### config.mk
export PLATFORM = asap7
export DESIGN_NAME = xc_malu_divrem
export DESIGN_NICKNAME = d
export VERILOG_FILES = /design/src/rtl/xc_malu_divrem.sv
export SDC_FILE = /design/constraint.sdc
export NUM_CORES = 1
export LEC_CHECK = 0
export ABC_AREA = 1
export BUFFER_PORTS_ARGS = -buffer_cell BUFx2_ASAP7_75t_R
export CAP_MARGIN = 5
export CORE_MARGIN = 1.2
export CORE_UTILIZATION = 50
export CORNER = BC
export DETAILED_ROUTE_END_ITERATION = 16
export GPL_TIMING_DRIVEN = 0
export PLACE_DENSITY_LB_ADDON = 0.3
export SYNTH_ARGS = -nofsm -noshare
export SYNTH_HDL_FRONTEND = slang
export SYNTH_SLANG_ARGS = --single-unit
### constraint.sdc
# times in ps, capacitances in fF
create_clock -name clock -period 330 [get_ports clock]
set_input_delay 16.5 -clock clock [delete_from_list [all_inputs] [get_ports clock]]
set_output_delay 16.5 -clock clock [all_outputs]
set_load 5 [all_outputs]
### src/rtl/xc_malu_divrem.sv
// Iterative 32-bit signed/unsigned divide/remainder, restoring algorithm, one bit per cycle.
// Fixed 33-cycle latency regardless of operands; flush or valid drop returns to IDLE.
module xc_malu_divrem (
  input  logic        clock,
  input  logic        resetn,
  input  logic [31:0] rs1,
  input  logic [31:0] rs2,
  input  logic        flush,
  input  logic        valid,
  input  logic        uop_div,
  input  logic        uop_divu,
  input  logic        uop_rem,
  input  logic        uop_remu,
  output logic [63:0] result,
  output logic        ready
);

  typedef enum logic [1:0] {IDLE, CALC, FIX, DONE} state_t;

  state_t      state, state_nxt;
  logic [4:0]  counter;
  logic [31:0] quot;
  logic [31:0] rem;
  logic [31:0] divisor;
  logic        neg_q;
  logic        neg_r;
  logic        is_rem;
  logic        div_zero;

  logic        any_uop;
  logic        start;
  logic        sel_signed;
  logic        sel_rem;
  logic [31:0] rs1_abs;
  logic [31:0] rs2_abs;
  logic [32:0] shifted;
  logic [33:0] diff;
  logic        no_borrow;

  // Priority div > divu > rem > remu resolved into a signedness and a rem/div select.
  assign any_uop    = uop_div | uop_divu | uop_rem | uop_remu;
  assign start      = valid & ~flush & any_uop;
  assign sel_signed = uop_div | (~uop_divu & uop_rem);
  assign sel_rem    = ~uop_div & ~uop_divu & (uop_rem | uop_remu);
  assign rs1_abs    = (sel_signed && rs1[31]) ? (32'd0 - rs1) : rs1;
  assign rs2_abs    = (sel_signed && rs2[31]) ? (32'd0 - rs2) : rs2;

  assign shifted    = {rem, quot[31]};
  assign diff       = {1'b0, shifted} - {2'b00, divisor};
  assign no_borrow  = ~diff[33];

  always_ff @(posedge clock) begin
    if (!resetn) begin
      state <= IDLE;
    end else begin
      state <= state_nxt;
    end
  end

  always_comb begin
    state_nxt = state;
    if (flush) begin
      state_nxt = IDLE;
    end else begin
      case (state)
        IDLE: if (start) state_nxt = CALC;
        CALC: begin
          if (!valid)               state_nxt = IDLE;
          else if (counter == 5'd31) state_nxt = FIX;
        end
        FIX:  state_nxt = valid ? DONE : IDLE;
        DONE: if (!valid) state_nxt = IDLE;
        default: state_nxt = IDLE;
      endcase
    end
  end

  always_comb begin
    ready = (state == DONE);
  end

  always_ff @(posedge clock) begin
    if (!resetn) begin
      counter  <= 5'd0;
      quot     <= 32'd0;
      rem      <= 32'd0;
      divisor  <= 32'd0;
      neg_q    <= 1'b0;
      neg_r    <= 1'b0;
      is_rem   <= 1'b0;
      div_zero <= 1'b0;
      result   <= 64'd0;
    end else begin
      case (state)
        IDLE: begin
          if (start) begin
            quot     <= rs1_abs;
            divisor  <= rs2_abs;
            rem      <= 32'd0;
            counter  <= 5'd0;
            neg_q    <= sel_signed & (rs1[31] ^ rs2[31]);
            neg_r    <= sel_signed & rs1[31];
            is_rem   <= sel_rem;
            div_zero <= (rs2 == 32'd0);
          end
        end
        CALC: begin
          // quot doubles as the dividend shift register; quotient bits enter at the LSB.
          rem     <= no_borrow ? diff[31:0] : shifted[31:0];
          quot    <= {quot[30:0], no_borrow};
          counter <= counter + 5'd1;
        end
        FIX: begin
          // A zero divisor leaves an all-ones unsigned quotient that must not be negated.
          if (valid && !flush) begin
            if (is_rem)
              result <= {32'd0, neg_r ? (32'd0 - rem) : rem};
            else
              result <= {32'd0, (neg_q && !div_zero) ? (32'd0 - quot) : quot};
          end
        end
        default: ;
      endcase
    end
  end

endmodule

==> metrics.yaml, run 1 <==
timing:
  setup-tns-final_ps: 0
  min_period_over_period_pct: 93.07
  period_needed_ps: 307.1
  hold_violations: 0
  maxSlewHeadroom_pct: 71.84
  setup_viol: 0
  slew_violations: 0
  rsz0062_at_grt: "false"
  worst_slack_ps: 22.87
  fmax_ghz: 3.256
  tightest_slew_ps: 90.12
  fin_skew_ps: 5.818
drt:
  dr_wl_m3_um: 2505
  first_iter_violations: 204
  via_count: 16580
  route.detailed.drc: 0
  wl_per_cell_um: 2.290
  via_per_inst: 7.298
  routed-wl-m4_um: 573
  drt_wl_total_um: 5203
  antenna_left: 0
  drt-m2-wl_um: 2007
  firstDrtPassIters: 4
critical_path:
  start_kind: "flop"
  cpMaxStageDelayCell: "DFFHQNx1"
  critPathArrivalTime_ps: 357
  critPathMostFrequentCell: "INVx1"
  critPathMaxStageDelay_ps: 45
  path_max_fanout: 4
  cp.required_ps: 380
  worstSetupPathType: "flop to flop"
  crit_chain: "INVx1 > NOR2x1 > INVx1 > FAx1 > INVx1 > NAND3x1 > AOI21x1 > NAND2x1 > AOI21x1 > INVx1 > OAI21x1 > XOR2x2 > OAI21x1 > AOI21x1"
  critPathCaptureType: "flop"
yosys:
  ys_async_sr_fraction_pct: 0
  synth-main-ff-cell: "DFFHQNx1"
  yosysSeqAreaShare_pct: 20.07
  syn_area_per_cell_um2: 0.1105
  ys_seq_elements: 139
  yosysWarnings: 1
  netlist_area_um2: 201.9
  syn_inst: 1828
  synth.distinct_cells: 41
global_route:
  first_global_vias: 15050
  gr-total-overflow: 0
  grt_pass1_wl_um: 7891
  grt_max_degree: 17
  grt.total_usage_pct: 12.30
run_status:
  status: "finished, final reports clean"
min_path:
  hp-class: "input port to flop"
floorplanning:
  dieArea_um2: 506.1
  core_area_um2: 394.9
  initial_utilization_pct: 51.14
  die_h_um: 22.50
  rows: 73
  io_pins: 137
  die_w_um: 22.50
clock_network:
  root_buffer: "BUFx4"
  cts_tree: "built"
  clk_pin_slew_ps: 12
  cts_buffers: 17
  insertion_delay_ps: 66
  clock_path_buffers: 2
  h-tree-depth: 4
  cts_num_sinks: 139
  cts_setup_buffers: 0
cells_and_area:
  fin_nets: 2187
  drive_above_1_share_pct: 33.77
  synthToLayoutAreaGrowth_pct: 13.83
  diodes: 0
  fillers: 2202
  utilization_pct: 58.21
pwr:
  p_leak_nw: 158.5
  powerDensity_nw_per_um2: 9736
  peakVddDrop_uv: 4303
place:
  pre_cts_ws_ps: 33.36
  hpwl_um: 4288
  io_buffer_count: 104
  gp_congestion: 0.6321
job:
  maxCapViolations: 0
==> per-stage QoR <==
step / std cells / hold slack (ps) / total power, mW / cell area (µm²)
after CTS: 2270 / 0.05668 / 2.228 / 229.7
final: 2272 / 2.410 / 2.238 / 229.9
after detailed placement: 2109 / 35.58 / 1.539 / 215.1
after global routing: 2272 / 0.4851 / 2.290 / 229.9
after global placement: 2109 / 35.09 / 1.533 / 215.1
after floorplan: 1859 / 20.78 / 1.423 / 203.3
==> path summary, 6_finish.rpt <==
| kind | start | endpoint | slack [ps] | cells past startpoint |
|---|---|---|---|---|
| min | rs1[10] | quot[10]$_SDFFE_PN0P_ | 2 | 5 |
| max reg2reg | quot[31]$_SDFFE_PN0P_ | rem[20]$_SDFFE_PN0P_ | 23 | 14 |
| max | quot[31]$_SDFFE_PN0P_ | rem[20]$_SDFFE_PN0P_ | 23 | 14 |
| min reg2reg | result[27]$_SDFFE_PN0P_ | result[27]$_SDFFE_PN0P_ | 46 | 2 |
==> routing by layer <==
metal	part of all wire, %	global-route usage, %	vias up
M1	-	-	6449
M2	39	29.13	8994
M3	48	24.76	1028
M4	11	3.626	109
M5	2.2	2.123	0
M6	0	0	0
M7	0	0	-
==> cells by family (layout without fill, tap and decap cells) <==
group           count (synthesis)  after routing  synth area share (%)
compound gates                647            647                 34.73
simple gates                  536            536                 25.34
buf+inv                       392            659                 10.81
flops                         139            139                 20.07
xor+xnor                      110            110                 8.794
fa+ha+maj                       3              3                0.2310
other cells                     1             32               0.02166
==> registers in the layout, summed over array words and instances (netlist names) <==
| signal | flops |
|---|---|
| result | 32 |
| neg_q | 1 |
| divisor | 32 |
| neg_r | 1 |
| is_rem | 1 |
| counter | 5 |
| rem | 32 |
| quot | 32 |
| div_zero | 1 |
| state | 2 |
==> where the power goes <==
group          switching (mW)  internal [mW]
Clock                   0.270          0.401
Combinational           0.497          0.356
Sequential             0.0348          0.678
==> worst max-delay path: cells and delay by family, from the launching register on <==
kind / cells / cell delay, ps
flip-flops: 1 / 45
AO/OA/AOI/OAI: 5 / 59
XOR/XNOR: 1 / 26
buffers and inverters: 4 / 70
AND/OR/NAND/NOR: 3 / 58
adder cells (fa/ha/maj): 1 / 32
==> layout make-up <==
type                    instances  area, µm²  area share (%)
multi-input cells            1296      139.5           60.70
repair buffers                236      17.20           7.485
well taps                     146      4.257           1.852
flip-flops and latches        139      40.53           17.63
clock inverters                 4     0.3208          0.1395
tie cells                      32      1.400          0.6089
plain buffers                 125      9.856           4.288
clock buffers                  27      4.782           2.081
inverters                     267      11.97           5.208
==> synth_stat cells (5+ instances only) <==
master | instances | area share (%)
NOR2x1 | 123 | 5.3
OR2x2 | 9 | 0.39
AND2x2 | 77 | 3.3
INVx3 | 5 | 0.18
DFFHQNx1 | 139 | 20
XNOR2x2 | 25 | 2.0
NOR2x2 | 10 | 0.72
OA21x2 | 88 | 4.4
OR3x1 | 6 | 0.26
BUFx2 | 106 | 3.8
NOR3x1 | 11 | 0.87
OR4x1 | 7 | 0.35
OAI21x1 | 135 | 7.8
NAND2x2 | 10 | 0.72
BUFx4f | 8 | 0.46
NAND3x1 | 24 | 1.9
BUFx3 | 7 | 0.30
AOI21x1 | 227 | 13
AND4x1 | 12 | 0.61
NAND2x1 | 195 | 8.4
AND3x1 | 44 | 1.9
AO21x1 | 168 | 7.3
OA211x2 | 10 | 0.58
AOI221x1 | 5 | 0.51
INVx1 | 252 | 5.5
XNOR2x1 | 8 | 0.69
XOR2x2 | 77 | 6.1
AOI22x1 | 6 | 0.43
INVx2 | 10 | 0.29
==> repair_timing <==
| action | CTS | global route |
|---|---|---|
| hold buffers | 130 | 2 |
| endpoints found under the hold margin | 68 | 2 |
| resized for setup | 0 | 0 |
==> placed cells by master (no fill, tap or decap), types with 44 or more instances in the layout <==
| cell type | Yosys | layout |
|---|---|---|
| BUFx2 | 106 | 347 |
| INVx1 | 252 | 252 |
| AOI21x1 | 227 | 227 |
| NAND2x1 | 195 | 195 |
| AO21x1 | 168 | 168 |
| DFFHQNx1 | 139 | 139 |
| OAI21x1 | 135 | 135 |
| NOR2x1 | 123 | 123 |
| OA21x2 | 88 | 88 |
| AND2x2 | 77 | 77 |
| XOR2x2 | 77 | 77 |
| AND3x1 | 44 | 44 |
Power figures use the tool's default switching activity.
==> run 2: changes to the inputs <==
CORE_MARGIN = 2   (was 1.2)
RECOVER_POWER = 50   (was default)
==> metrics.yaml, run 2 (synthesized netlist as in run 1, its figures left out) <==
timing:
  maxSlewHeadroom_pct: 71.96  # +0.12 points
  setup_viol: 0  # unchanged
  whs_ps: 2.968  # +0.5573 ps
  slew_violations: 0  # unchanged
  tightest_slew_ps: 89.74  # -0.3857 ps
  fin_skew_ps: 8.188  # +2.371 ps
  rsz0062_at_grt: "false"
  fmax_ghz: 3.279  # +0.69%
  setup-tns-final_ps: 0  # unchanged
  min_period_over_period_pct: 92.43  # -0.64 points
  period_needed_ps: 305.0  # -2.115 ps
  hold_violations: 0  # unchanged
cells_and_area:
  diodes: 0  # unchanged
  final_common_cell: "BUFx2"
  fin_cells: 2280  # +0.35%
  synthToLayoutAreaGrowth_pct: 14.69
  drive_above_1_share_pct: 34.02  # +0.25 points
  fin_nets: 2194  # +0.32%
  layout_common_cells: "BUFx2, INVx1, AOI21x1, NAND2x1, AO21x1"
place:
  dp_cells: 2109  # unchanged
  gp_congestion: 0.6344  # +0.36%
  io_buffer_count: 104  # unchanged
  hpwl_um: 4378  # +2.1%
pwr:
  peakVddDrop_uv: 4239  # -1.5%
  switchingPower_mw: 0.8294  # +3.4%
  powerDensity_nw_per_um2: 10120  # +4.0%
  seq_power_share_pct: 30.4  # -1.5 points
  combPwrFrac_pct: 36.5  # -1.6 points
  internal_power_mw: 1.514  # +5.5%
  p_clk_share_pct: 33.1  # +3.1 points
  swShare_pct: 35.39  # -0.47 points
  p_leak_nw: 159.9  # +0.91%
clock_network:
  cts_buffers: 17  # unchanged
  insertion_delay_ps: 68  # +2 ps
  root_buffer: "BUFx4"
  clk_pin_slew_ps: 14  # +2 ps
  cts_hold_buffers: 130  # unchanged
  cts_setup_buffers: 0  # unchanged
  h-tree-depth: 4  # unchanged
  clock_path_buffers: 2  # unchanged
  cts_num_sinks: 139  # unchanged
  cts_tree: "built"
  ctsResizeCount: 0  # unchanged
critical_path:
  cp_num_buf_inv: 4  # unchanged
  start_kind: "flop"
  critPathMostFrequentCell: "INVx1"
  critPathMaxStageDelay_ps: 46  # about the same
  worstSetupPathType: "flop to flop"
  cp.required_ps: 381  # about the same
  critPathArrivalTime_ps: 356  # about the same
  path_max_fanout: 4  # unchanged
  critPathCaptureType: "flop"
  critPathTopFamily: "buffers and inverters"
  crit_chain: "INVx1 > NOR2x1 > INVx1 > FAx1 > INVx1 > NAND3x1 > AOI21x1 > NAND2x1 > AOI21x1 > INVx1 > OAI21x1 > XOR2x2 > OAI21x1 > AOI21x1"
  cpMaxStageDelayCell: "DFFHQNx1"
min_path:
  hp-class: "input port to flop"
drt:
  via_count: 16730  # +0.89%
  wl_per_cell_um: 2.340  # +2.2%
  drt_wl_total_um: 5336  # +2.6%
  first_iter_violations: 264  # +29%
  drt-m2-wl_um: 2032  # +1.2%
  route.detailed.drc: 0  # unchanged
  routed-wl-m4_um: 597  # +4.2%
  dr_wl_m3_um: 2527  # +0.88%
  firstDrtPassIters: 5  # +1
  antenna_left: 0  # unchanged
  via_per_inst: 7.336  # +0.53%
global_route:
  grt_max_degree: 17  # unchanged
  grt_pass1_wl_um: 8008  # +1.5%
  first_global_vias: 15010  # -0.22%
  grt.total_usage_pct: 10.74  # -1.6 points
  gr-total-overflow: 0  # unchanged
job:
  maxCapViolations: 0  # unchanged
floorplanning:
  dieArea_um2: 580.6  # +15%
  die_h_um: 24.10  # +7.1%
  core_area_um2: 394.9  # unchanged
  io_pins: 137  # unchanged
  rows: 73  # unchanged
  initial_utilization_pct: 51.14  # unchanged
  die_w_um: 24.10  # +7.1%
run_status:
  status: "finished, final reports clean"
[run 2: final timing paths]
check                                        startpoint  cells after the start                       end  slack (ps)
worst max-delay path              quot[31]$_SDFFE_PN0P_                     14      rem[20]$_SDFFE_PN0P_          25
worst min-delay path                            rs2[20]                      5  divisor[20]$_SDFFE_PN0P_           3
worst max register to register    quot[31]$_SDFFE_PN0P_                     14      rem[20]$_SDFFE_PN0P_          25
worst min register to register  result[29]$_SDFFE_PN0P_                      2   result[29]$_SDFFE_PN0P_          46
[run 2: worst register-to-register path: stages, from the launching register on]
cell	delay, ps
DFFHQNx1	46
INVx1	25
NOR2x1	22
INVx1	13
FAx1	31
INVx1	14
NAND3x1	19
AOI21x1	13
NAND2x1	18
AOI21x1	16
INVx1	19
OAI21x1	10
XOR2x2	26
OAI21x1	9
AOI21x1	10
[run 2: power groups by stage]
stage	sequential [mW]	combinational [mW]	clock (mW)
detailed placement	0.733	0.806	0
CTS	0.713	0.844	0.776
finish	0.713	0.855	0.776
floorplan	0.725	0.698	0
global route	0.714	0.885	0.799
global placement	0.732	0.800	0
[run 2: metrics by stage]
| stage | cell area [µm²] | util [%] | setup slack (ps) | power [mW] |
|---|---|---|---|---|
| after CTS | 230.9 | 58.48 | 27.48 | 2.333 |
| after global placement | 215.1 | 54.48 | 35.86 | 1.532 |
| after detailed placement | 215.1 | 54.48 | 32.70 | 1.538 |
| final | 231.6 | 58.65 | 24.99 | 2.344 |
| after floorplan | 203.3 | - | 64.26 | 1.423 |
| after global routing | 231.6 | 58.65 | 10.15 | 2.397 |
[run 2: final cells by class]
type / count / area [µm²]
Buffer: 125 / 9.856
Clock buffer: 24 / 5.380
Clock inverter: 8 / 0.9477
Fill cell: 2120 / 163.3
Inverter: 267 / 11.97
Multi-Input combinational cell: 1296 / 139.5
Sequential cell: 139 / 40.53
Tap cell: 146 / 4.257
Tie cell: 32 / 1.400
Timing Repair Buffer: 243 / 17.71
[run 2: per-layer routing]
metal | up-vias | part of all wire (%) | global-route usage, %
M3 | 1119 | 47 | 21.53
M1 | 6465 | - | -
M7 | - | 0.056 | 0.04782
M5 | 4 | 3.3 | 2.415
M6 | 4 | 0 | 0
M4 | 144 | 11 | 2.913
M2 | 8991 | 38 | 25.19
==> run 3: changes to the inputs <==
CORE_MARGIN = default   (was 2)
CTS_BUF_LIST = BUFx4_ASAP7_75t_R   (was default)
PLACE_DENSITY = 0.71   (was default)
PLACE_DENSITY_LB_ADDON = default   (was 0.3)
==> metrics.yaml, run 3 (synthesized netlist as in run 1, its figures left out) <==
min_path:
  hold_path_depth: 5  # unchanged
  min_to: "divisor[11]$_SDFFE_PN0P_"
  holdCritStartpoint: "rs2[11]"
  hp-class: "input port to flop"
timing:
  period_needed_ps: 303.2  # -1.827 ps
  maxSlewHeadroom_pct: 71.65  # -0.31 points
  tightest_slew_ps: 90.73  # +0.9901 ps
  fin_skew_ps: 5.056  # -3.132 ps
  rsz0062_at_grt: "false"
  hold_violations: 0  # unchanged
  setup-tns-final_ps: 0  # unchanged
  min_period_over_period_pct: 91.88  # -0.55 points
  slew_violations: 0  # unchanged
  setup_viol: 0  # unchanged
  fmax_ghz: 3.298  # +0.60%
place:
  hpwl_um: 4227  # -3.5%
  io_buffer_count: 104  # unchanged
  gp_congestion: 0.6359  # +0.24%
  placed_area_um2: 215.2  # about the same
drt:
  drt_wl_total_um: 5108  # -4.3%
  first_iter_violations: 214  # -19%
  via_per_inst: 7.233  # -1.4%
  route.detailed.drc: 0  # unchanged
  wl_per_cell_um: 2.271  # -3.0%
  via_count: 16270  # -2.8%
  firstDrtPassIters: 4  # -1
  antenna_left: 0  # unchanged
cells_and_area:
  layout_common_cells: "BUFx2, INVx1, AOI21x1, NAND2x1, AO21x1"
  synthToLayoutAreaGrowth_pct: 11.96
  fin_nets: 2161  # -1.5%
  multi_input_comb_area_um2: 139.5  # unchanged
  regArea_um2: 40.53  # unchanged
  drive_above_1_share_pct: 32.98  # -1.0 points
  fillers: 2285  # +7.8%
  diodes: 0  # unchanged
  final_common_cell: "BUFx2"
  fin_area_um2: 226.1  # -2.4%
job:
  maxCapViolations: 0  # unchanged
critical_path:
  critPathMaxStageDelay_ps: 48  # +2 ps
  rrSetupSlack_ps: 27  # +2 ps
  rr_worst_depth: 14  # unchanged
  critPathTopFamily: "buffers and inverters"
  crit_chain: "INVx1 > NOR2x1 > INVx1 > FAx1 > INVx1 > NAND3x1 > AOI21x1 > NAND2x1 > AOI21x1 > INVx1 > OAI21x1 > XOR2x2 > OAI21x1 > AOI21x1"
  r2r_start: "quot[31]$_SDFFE_PN0P_"
  critPathMostFrequentCell: "INVx1"
  r2r_end: "rem[20]$_SDFFE_PN0P_"
  critPathArrivalTime_ps: 352  # -4 ps
  cpMaxStageDelayCell: "DFFHQNx1"
  start_kind: "flop"
  cp.required_ps: 378  # -3 ps
  worstSetupPathType: "flop to flop"
  critPathCaptureType: "flop"
  cp_num_buf_inv: 4  # unchanged
  path_max_fanout: 4  # unchanged
floorplanning:
  dieArea_um2: 488.2  # -16%
  die_w_um: 22.10  # -8.3%
  rows: 74  # +1.4%
  die_h_um: 22.10  # -8.3%
  core_area_um2: 400.3  # +1.4%
  io_pins: 137  # unchanged
  initial_utilization_pct: 50.45  # -0.69 points
clock_network:
  clk_pin_slew_ps: 20  # +5 ps
  h-tree-depth: 4  # unchanged
  clock_path_buffers: 2  # unchanged
  cts_tree: "built"
  cts_num_sinks: 139  # unchanged
  root_buffer: "BUFx4"
  insertion_delay_ps: 60  # -8 ps
  cts_buffers: 17  # unchanged
  cts_setup_buffers: 0  # unchanged
pwr:
  p_leak_nw: 154.8  # -3.2%
  peakVddDrop_uv: 2963  # -30%
  finalPower_mw: 1.979  # -16%
  powerDensity_nw_per_um2: 8754  # -13%
global_route:
  grt_max_degree: 17  # unchanged
  gr-usage-m3_pct: 26.78  # +5.2 points
  grt_pass1_wl_um: 7778  # -2.9%
  gr-total-overflow: 0  # unchanged
  grt-busiest-layer: "M2"
  use_m4_pct: 3.403  # +0.49 points
  use_m2_pct: 29.26  # +4.1 points
  grt.total_usage_pct: 12.73  # +2.0 points
  first_global_vias: 15070  # +0.41%
run_status:
  status: "finished, final reports clean"
==> run 3: what timing repair did <==
item                      in CTS  in global routing
hold endpoints to repair      64                  3
gates resized for setup        0                  0
hold buffers                 103                  3
==> run 3: through the flow <==
step	instances	worst slack (ps)	hold WS (ps)	utilization, %
after floorplan	1859	64.26	20.78	-
after CTS	2246	29.33	0.2418	56.43
after detailed placement	2111	32.52	35.95	53.76
final	2249	26.81	2.761	56.48
after global placement	2111	35.52	35.52	53.76
after global routing	2249	15.07	0.09479	56.48
==> run 3: area by class of cell <==
type | count | area share, %
buffer | 125 | 4.360
clock buffer | 17 | 0.7674
clock inverter | 15 | 0.6320
inverter | 267 | 5.295
multi-input combinational | 1296 | 61.72
sequential | 139 | 17.93
tap | 148 | 1.909
tie | 32 | 0.6191
timing repair buffer | 210 | 6.772
==> run 3: power breakdown <==
part	internal [mW]	total [mW]	switching, mW
clock	0.149	0.429	0.280
sequential	0.673	0.707	0.0345
combinational	0.349	0.843	0.494
==> run 3: worst max path at each step <==
stage,startpoint,endpoint,slack (ps),cells after the start
final,quot[31]$_SDFFE_PN0P_,rem[20]$_SDFFE_PN0P_,27,14
after global routing,quot[31]$_SDFFE_PN0P_,rem[20]$_SDFFE_PN0P_,15,14
after CTS,quot[31]$_SDFFE_PN0P_,rem[20]$_SDFFE_PN0P_,29,14
after detailed placement,quot[31]$_SDFFE_PN0P_,rem[20]$_SDFFE_PN0P_,33,14
after global placement,quot[31]$_SDFFE_PN0P_,rem[20]$_SDFFE_PN0P_,36,14
after floorplan,quot[31]$_SDFFE_PN0P_,rem[24]$_SDFFE_PN0P_,64,14
==> run 3: worst min-delay path, stage by stage <==
cell     delay [ps]
BUFx2            10
BUFx2            12
BUFx2            13
XOR2x2           17
AOI21x1           6
==> run 3: metal layers <==
layer / up-vias / routed length (µm) / share of wire [%]
M1: 6399 / - / -
M2: 8858 / 1948 / 38
M3: 902 / 2549 / 50
M4: 106 / 521 / 10
M5: 2 / 89 / 1.7
M6: 0 / 0 / 0
M7: - / 0 / 0
